File: src/rtl/sat_pkg.sv
// Shared types for the clause evaluation sequencer.
// Sequencer state encoding and default clause index width.
package sat_pkg;

  localparam int DEF_NUM_CLAUSES = 64;
  localparam int DEF_IDX_W = $clog2(DEF_NUM_CLAUSES) + 1;

  typedef enum logic [1:0] {
    IDLE,
    ISSUE,
    WAIT,
    FINISH
  } seq_state_t;

  typedef logic [DEF_IDX_W-1:0] clause_idx_t;

endpackage

File: src/rtl/clause_eval_sequencer_idx.sv
// Clause index counter for the evaluation sequencer.
// Counts 0..NUM_CLAUSES-1 and flags the last clause.
module clause_idx_counter #(
  parameter int NUM_CLAUSES = 64,
  parameter int IDX_W = $clog2(NUM_CLAUSES) + 1
) (
  input  logic             clk,
  input  logic             reset,
  input  logic             clear,
  input  logic             inc,
  output logic [IDX_W-1:0] idx,
  output logic             last
);

  assign last = (idx == IDX_W'(NUM_CLAUSES - 1));

  // Index register; stops at the last clause so it never goes out of range.
  always_ff @(posedge clk) begin
    if (reset || clear) begin
      idx <= '0;
    end else if (inc && !last) begin
      idx <= idx + IDX_W'(1);
    end
  end

endmodule

File: src/rtl/clause_eval_sequencer.sv
// Walks every stored clause through the evaluator once per check.
// Tracks sticky unsat, first failing index and unsat count.
module clause_eval_sequencer
  import sat_pkg::*;
#(
  parameter int NUM_CLAUSES = 64,
  parameter int IDX_W = $clog2(NUM_CLAUSES) + 1,
  parameter int EARLY_EXIT = 1
) (
  input  logic             clk,
  input  logic             reset,
  input  logic             start,
  input  logic             abort,
  output logic             clause_req,
  input  logic             clause_ready,
  output logic [IDX_W-1:0] clause_addr,
  input  logic             eval_valid,
  input  logic             eval_unsat,
  output logic             busy,
  output logic             done,
  output logic             result_unsat,
  output logic [IDX_W-1:0] first_unsat_idx,
  output logic [IDX_W-1:0] unsat_count
);

  seq_state_t state;
  seq_state_t next_state;

  logic [IDX_W-1:0] idx;
  logic idx_last;
  logic idx_clear;
  logic idx_inc;
  logic accept;
  logic kill;
  logic unsat_hit;

  assign accept = (state == IDLE) && start && !abort;
  assign kill = abort && (state != IDLE);
  assign unsat_hit = (state == WAIT) && !abort
                     && eval_valid && eval_unsat;
  assign idx_clear = accept || kill;

  assign clause_req = (state == ISSUE);
  assign clause_addr = idx;
  assign busy = (state == ISSUE) || (state == WAIT);
  assign done = (state == FINISH);

  clause_idx_counter #(
    .NUM_CLAUSES(NUM_CLAUSES),
    .IDX_W(IDX_W)
  ) u_idx (
    .clk(clk),
    .reset(reset),
    .clear(idx_clear),
    .inc(idx_inc),
    .idx(idx),
    .last(idx_last)
  );

  // State register.
  always_ff @(posedge clk) begin
    if (reset) begin
      state <= IDLE;
    end else begin
      state <= next_state;
    end
  end

  // Next state and index advance; abort wins over handshakes.
  always_comb begin
    next_state = state;
    idx_inc = 1'b0;
    unique case (state)
      IDLE: begin
        if (accept) next_state = ISSUE;
      end
      ISSUE: begin
        if (abort) next_state = IDLE;
        else if (clause_ready) next_state = WAIT;
      end
      WAIT: begin
        if (abort) begin
          next_state = IDLE;
        end else if (eval_valid) begin
          if (((EARLY_EXIT != 0) && eval_unsat)
              || idx_last) begin
            next_state = FINISH;
          end else begin
            next_state = ISSUE;
            idx_inc = 1'b1;
          end
        end
      end
      FINISH: begin
        next_state = IDLE;
      end
      default: begin
        next_state = IDLE;
      end
    endcase
  end

  // Result registers; cleared on a new check or abort, held otherwise.
  always_ff @(posedge clk) begin
    if (reset || accept || kill) begin
      result_unsat <= 1'b0;
      first_unsat_idx <= '0;
      unsat_count <= '0;
    end else if (unsat_hit) begin
      result_unsat <= 1'b1;
      if (!result_unsat) first_unsat_idx <= idx;
      if (unsat_count != {IDX_W{1'b1}}) begin
        unsat_count <= unsat_count + IDX_W'(1);
      end
    end
  end

endmodule
File: config.mk
export PLATFORM = ihp-sg13g2
export DESIGN_NAME = clause_eval_sequencer
export DESIGN_NICKNAME = d
export VERILOG_FILES = /design/src/rtl/sat_pkg.sv /design/src/rtl/clause_eval_sequencer_idx.sv /design/src/rtl/clause_eval_sequencer.sv
export SDC_FILE = /design/constraint.sdc
export NUM_CORES = 1
export LEC_CHECK = 0
export BUFFER_PORTS_ARGS = -buffer_cell sg13g2_buf_2
export CORE_MARGIN = 22
export CORE_UTILIZATION = 30
export CTS_BUF_LIST = sg13g2_buf_4 sg13g2_buf_8
export CTS_CLUSTER_DIAMETER = 200
export CTS_CLUSTER_SIZE = 6
export DETAILED_ROUTE_END_ITERATION = 12
export GPL_TIMING_DRIVEN = 1
export HOLD_SLACK_MARGIN = 0.05
export SLEW_MARGIN = 20
export SYNTH_ARGS = -nofsm -noshare
export SYNTH_HDL_FRONTEND = slang
export SYNTH_SLANG_ARGS = --single-unit
File: constraint.sdc
create_clock -name clk -period 1.4 [get_ports clk]
set_input_delay 0.07 -clock clk [delete_from_list [all_inputs] [get_ports clk]]
set_output_delay 0.07 -clock clk [all_outputs]
set_load 0.02 [all_outputs]
==> Word-level counts from Yosys, hierarchy flattened <==
Index checks and enable logic that the tools add are counted.
Widths: inputs -> output; s select.
{ "totals": {"regBits": 24, "out_inout_bits": 25, "wordCells": 47} }
{ "classes": {"add_sub_neg": 2, "n_eq_ne": 8, "muxes": 11, "bitwise": 1, "reduce_logical": 20} }
{ "op_table": {"columns": ["cell", "n"], "rows": [
  ["$add 7x1->7 const B", 2],
  ["$mux 2", 6],
  ["$pmux 2 s4", 1],
  ["$eq 7x6->1 const B", 1],
  ["$logic_and 1x1->1", 7],
  ["$ne 7x7->1 const B", 1],
  ["$logic_or 1x1->1", 6],
  ["$eq 2x2->1 const B", 2],
  ["$mux 1", 4],
  ["$reduce_and 2->1", 2],
  ["$ne 3x2->1 const B", 1],
  ["$ne 3x3->1 const B", 1],
  ["$reduce_and 3->1", 1],
  ["$eq 2x1->1 const B", 1],
  ["$logic_not 1->1", 2],
  ["$logic_not 2->1", 1],
  ["$ne 2x2->1 const B", 1],
  ["$reduce_bool 2->1", 1],
  ["$not 1->1", 1]
]} }

==> Longest topological paths before layout <==
{ "depth": {"depth_word": 7, "depth_mapped": 6, "mapped_depth_nobuf": 4} }

==> Hierarchy <==
From an unflattened synthesis, not the netlist that was laid out.
{ "unflattened": {"hier_cells": 141, "area_unflattened_um2": 2273.4} }
{ "by_module_without_submodules": {"columns": ["mod", "n_inst", "cells_per_inst", "area_each_um2", "seq_area_each_um2"], "rows": [
  ["clause_eval_sequencer", 1, 105, 1640.2, 832.8],
  ["clause_idx_counter", 1, 36, 633.2, 342.9]
]} }

==> Worst setup path after synthesis <==
No wires, ideal clock.
{ "synth_timing": {"kind": "reg2reg", "start": "register u_idx.idx[0]", "end": "register u_idx.idx[1]", "setup_time_ps": 122, "t_arrival_ps": 924, "t_required_ps": 1278, "slack_ps": 354, "path_stages_with_launch": 5, "n_path_buf": 0, "path_cell_list": "dfrbpq_1 -> nand4_1 -> nor3_2 -> nand3b_1 -> mux2_1"} }
{ "synth_via": {"elab_chain_cells": 7, "elab_cells_between_ends": 9, "cone_classes": "add/sub (1); eq/ne (1); mux (4); reduce/logical (3)"} }
{ "synth_lines": {"columns": ["item", "line", "text"], "rows": [
  ["start, declared", "clause_eval_sequencer_idx.sv:11", "output logic [IDX_W-1:0] idx,"],
  ["start signal, assigned", "clause_eval_sequencer_idx.sv:22", "idx <= idx + IDX_W'(1);"],
  ["$eq 7x6->1", "clause_eval_sequencer_idx.sv:15", "assign last = (idx == IDX_W'(NUM_CLAUSES - 1));"],
  ["$logic_or 1x1->1", "clause_eval_sequencer.sv:86", "|| idx_last) begin"],
  ["$mux 1", "clause_eval_sequencer.sv:85", "if (((EARLY_EXIT != 0) && eval_unsat)"],
  ["$mux 1", "clause_eval_sequencer.sv:84", "end else if (eval_valid) begin"],
  ["$mux 1", "clause_eval_sequencer.sv:82", "if (abort) begin"],
  ["$mux 1", "clause_eval_sequencer.sv:73", "unique case (state)"],
  ["$logic_and 1x1->1", "clause_eval_sequencer_idx.sv:21", "end else if (inc && !last) begin"]
]} }
Several ways; a longest one is shown, not always the timed one.
A chain may end at the register's enable or synchronous reset.

==> Final worst setup path <==
{ "layout_timing": {"start": "input port abort", "end": "register first_unsat_idx[1]"} }
{ "layout_via": {"elab_chain_cells": 5, "elab_cells_between_ends": 9, "cone_classes": "reduce/logical (9)"} }
{ "layout_lines": {"columns": ["item", "line", "text"], "rows": [
  ["start, declared", "clause_eval_sequencer.sv:13", "input logic abort,"],
  ["$logic_not 1->1", "clause_eval_sequencer.sv:37, clause_eval_sequencer.sv:39", null],
  ["$logic_and 1x1->1", "clause_eval_sequencer.sv:39", "assign unsat_hit = (state == WAIT) && !abort"],
  ["$logic_and 1x1->1 (2 in a row)", "clause_eval_sequencer.sv:40", "&& eval_valid && eval_unsat;"],
  ["$reduce_and 2->1 (no line)", null, null],
  ["end signal, assigned", "clause_eval_sequencer.sv:111", "if (!result_unsat) first_unsat_idx <= idx;"],
  ["end, declared", "clause_eval_sequencer.sv:22", "output logic [IDX_W-1:0] first_unsat_idx,"]
]} }
Several ways; a longest one is shown, not always the timed one.

==> summary.md <==
| Metric | Value |
|---|---|
| Arrival @ worst endpoint | `about 1.3 ns` |
| Min-delay src | `eval_valid` |
| Pins over their fanout limit | `0` |
| Cell Rows | `23` |
| DP HPWL | `approximately 3800 um` |
| Die W | `around 130 um` |
| Tapcells | `0` |
| Clock skew | `0.00134 ns` |
| R2r setup slk | `around 0.23 ns` |
| Buffers on Ports | `31` |
| Maximum fanout along the worst path | `8` |
| Yosys warns | `1` |
| DR vias | `~1200` |
| Slew @ Worst Pin | `between 0.2 and 0.3 ns` |
| Antenna cells | `0` |
| Post-Route Utilization | `0.378` |
| Fraction of layout cells with a size suffix above 1 | `0.194` |
| Initial Utilization | `0.312` |
| First-pass GRT wire length | `7650 um` |
| Fin crit share | `0.884` |
| Mux contribution to synthesized area | `0.0671` |
| Xor and xnor area share after synthesis | `0` |
| Largest area contributor in the netlist | `dfrbpq_1` |
| Setup crit end kind | `flip-flop` |
| HP Class | `in -> reg` |
| # nets final | `220` |
| Vias per cell | `5.61` |
| P_sw | `between 0.2 and 0.25 mW` |
| Compound-Gate Fraction of Synth Area | `0.0872` |
| Max Cap Violations | `0` |
| Type of origin of the critical path | `input port` |
| Maximum clock path buffer count | `2` |
| Setup total negative slack | `0 ns` |
| Number of H-tree levels | `2` |
| Post-DRT Antenna Nets | `0` |
| Delay-heaviest family, CP | `buffers and inverters` |
| Switch share | `0.157` |
| Critical Path RT | `1.47 ns` |
| Clock sinks | `24` |
| RSZ-0062 raised after global routing | `false` |
| Comb power frac | `0.069` |
| Die H | `134 um` |
| Initial drt markers | `around 70` |
| Area contributors post-synth | `dfrbpq_1, mux2_1, nor3_1` |
| Max-slew headroom | `0.881` |
| Simple-gate share of the synthesized area | `0.292` |
| Max VDD drop | `roughly 2.7 mV` |
| Most common cell on crit path | `buf_1` |
| Die area | `18000 um2` |
| Post-Route WL | `between 4000 and 5000 um` |
| Largest stage delay, worst path | `between 0.3 and 0.4 ns` |
| Routed wire per std cell | `22.1 um` |
| Crit path from | `abort` |
| Hold Path Depth | `3` |
| Internal power | `between 1 and 1.5 mW` |
| Initial antenna violation count | `0` |
| GPL Wtd Cong | `0.499` |
| Core outline area | `7800 um2` |
| Critical Path, Cell by Cell | `dlygate4sd3_1, buf_2, nor2b_1, nand4_1, buf_1, buf_1, or2_1, a21oi_1` |
| Largest net degree at the start of global routing | `9` |
| Clock latency on the worst-skew pair | `0.19 ns` |
| Reg power frac | `0.718` |
| Synthesized cell area | `2430 um2` |
| Status | `finished, final reports clean` |
| Worst r2r path cells | `6` |
| Critical R2R Launch | `state[1]` |
| Seq/Total Area, Yosys | `0.483` |
| Overflow after GRT | `0` |
| Clock Root Buffer | `buf_4` |
| Lkg Pwr | `307 nW` |
| Setup violators final | `0` |
| Reg clk slew, reported paths | `roughly 0.04 ns` |
| Tot GR Track Use | `0.0385` |
| Max Fclk | `between 800 and 900 MHz` |
| Crit Path Class | `in -> reg` |
| Synth top area share | `0.483` |
| Drt drc | `0` |
| Minimum clock period | `between 1 and 1.5 ns` |
| Vias in the first global route | `between 1000 and 1500` |
| Clk pwr share | `0.212` |
| Area growth syn-to-layout | `21.2%` |
| Synth Flop Type | `dfrbpq_1` |
| Seq cells post-synth | `24` |
| Distinct cells, synth | `29` |
| Worst path slowest cell | `dlygate4sd3_1` |
| Post-synth top cells | `dfrbpq_1, nor3_1, inv_1, a21oi_1, mux2_1` |
| Fin. max-slew vios | `0` |
| Top-count cell post-synth | `dfrbpq_1` |
| Crit path buf inv count | `4` |
| CTS tree | `done` |
| Worst reg2reg endpoint | `first_unsat_idx[1]` |
| 1st-pass router iterations | `4` |
| Synth Area per Inst | `roughly 16 um2` |
| Fin. Hold Viols | `0` |
| Pwr dens | `roughly 440 nW/um2` |
| Total clock buffers created by CTS | `5` |
| Hold path endpoint | `state[0]` |
| Post-cts resize count | `0` |
| Post-synthesis cell count | `148` |
| IO Pins | `32` |
| Main combinational cell family by area after synthesis | `simple AND/OR/NAND/NOR gates` |
## cell usage in the layout (no fill, tap or decap)
| cell | Yosys | routed |
|---|---|---|
| buf_2 | 0 | 32 |
| dfrbpq_1 | 24 | 24 |
| tiehi | 1 | 24 |
| nor3_1 | 18 | 18 |
| inv_1 | 15 | 15 |
| a21oi_1 | 13 | 13 |
| mux2_1 | 9 | 9 |
| nand2_1 | 7 | 7 |
| buf_1 | 3 | 7 |
| nor2_1 | 6 | 6 |
| nand3_1 | 6 | 6 |
| o21ai_1 | 6 | 6 |
| and2_1 | 5 | 5 |
| or2_1 | 5 | 5 |
| buf_4 | 1 | 5 |
| nand4_1 | 4 | 4 |
| nor2b_1 | 3 | 3 |
| and4_1 | 3 | 3 |
| or3_1 | 3 | 3 |
| nand2b_1 | 2 | 2 |
| a221oi_1 | 2 | 2 |
| and3_1 | 2 | 2 |
| nor4_1 | 2 | 2 |
| nand3b_1 | 2 | 2 |
| nand2b_2 | 1 | 1 |
| nor2b_2 | 1 | 1 |
| nor4_2 | 1 | 1 |
| nor3_2 | 1 | 1 |
| a22oi_1 | 1 | 1 |
| dlygate4sd3_1 | 0 | 1 |
## metal layers
layer / track usage / routed length [um] / vias to the layer above
Metal1: - / - / 645
Metal2: 0.0885 / 2340 / 512
Metal3: 0.0677 / 2170 / 27
Metal4: 0 / 152 / 0
Metal5: 0 / 0 / -
## state kept, by name, indices dropped and copies added (netlist names)
| name | cells |
|---|---|
| first_unsat_idx | 7 |
| u_idx.idx | 7 |
| unsat_count | 7 |
| state | 2 |
| result_unsat | 1 |
## worst max path at each step
stage | end | cells after the start | slack [ns]
detailed placement | first_unsat_idx[1] | 6 | 0.25
floorplan | u_idx.idx[1] | 4 | 0.35
global route | u_idx.idx[4] | 6 | 0.07
global placement | first_unsat_idx[1] | 6 | 0.26
CTS | first_unsat_idx[1] | 8 | 0.17
finish | first_unsat_idx[1] | 8 | 0.16
## metrics by stage
| stage | instances | area, um2 | hold WS (ns) | setup WS, ns | total power, mW |
|---|---|---|---|---|---|
| finish | 211 | 2950 | 0.107 | 0.163 | 1.30 |
| floorplan | 171 | 2600 | 0.129 | 0.354 | 1.01 |
| global placement | 205 | 2860 | 0.257 | 0.264 | 1.03 |
| detailed placement | 205 | 2860 | 0.254 | 0.246 | 1.04 |
| global route | 211 | 2950 | 0.0958 | 0.0710 | 1.35 |
| CTS | 211 | 2950 | 0.0972 | 0.172 | 1.31 |
## repair_timing
item                      in CTS  in global routing
hold buffers                   1                  0
setup buffers                  0                  0
hold endpoints to repair       1                  0
## cell families (layout without fill, tap and decap cells)
logic type,Yosys count,after routing
mux,9,9
flops,24,24
simple gates,72,72
compound gates,22,22
buf+inv,20,60
other cells,1,24
## layout make-up
type / instances / area, um2
Timing Repair Buffer: 40 / 357
Sequential cell: 24 / 1180
Fill cell: 534 / 4860
Multi-Input combinational cell: 103 / 1090
Tie cell: 24 / 174
Inverter: 15 / 81.6
Clock buffer: 5 / 72.6
## power groups by stage
stage / sequential [mW] / combinational (mW) / clock, mW
2_1_floorplan: 0.947 / 0.0661 / 0
3_3_place_gp: 0.947 / 0.0868 / 0
3_5_place_dp: 0.947 / 0.0878 / 0
4_1_cts: 0.935 / 0.0900 / 0.287
5_1_grt: 0.934 / 0.101 / 0.313
6_report: 0.935 / 0.0900 / 0.277
## worst reg2reg max path, stage by stage, from the launching register on
cell and delay (ns):
dfrbpq_1 0.24, nor2b_2 0.18, nand4_1 0.14, buf_1 0.18, buf_1 0.13, or2_1 0.11
a21oi_1 0.06
Note: power is estimated with default switching activity, not from simulation.
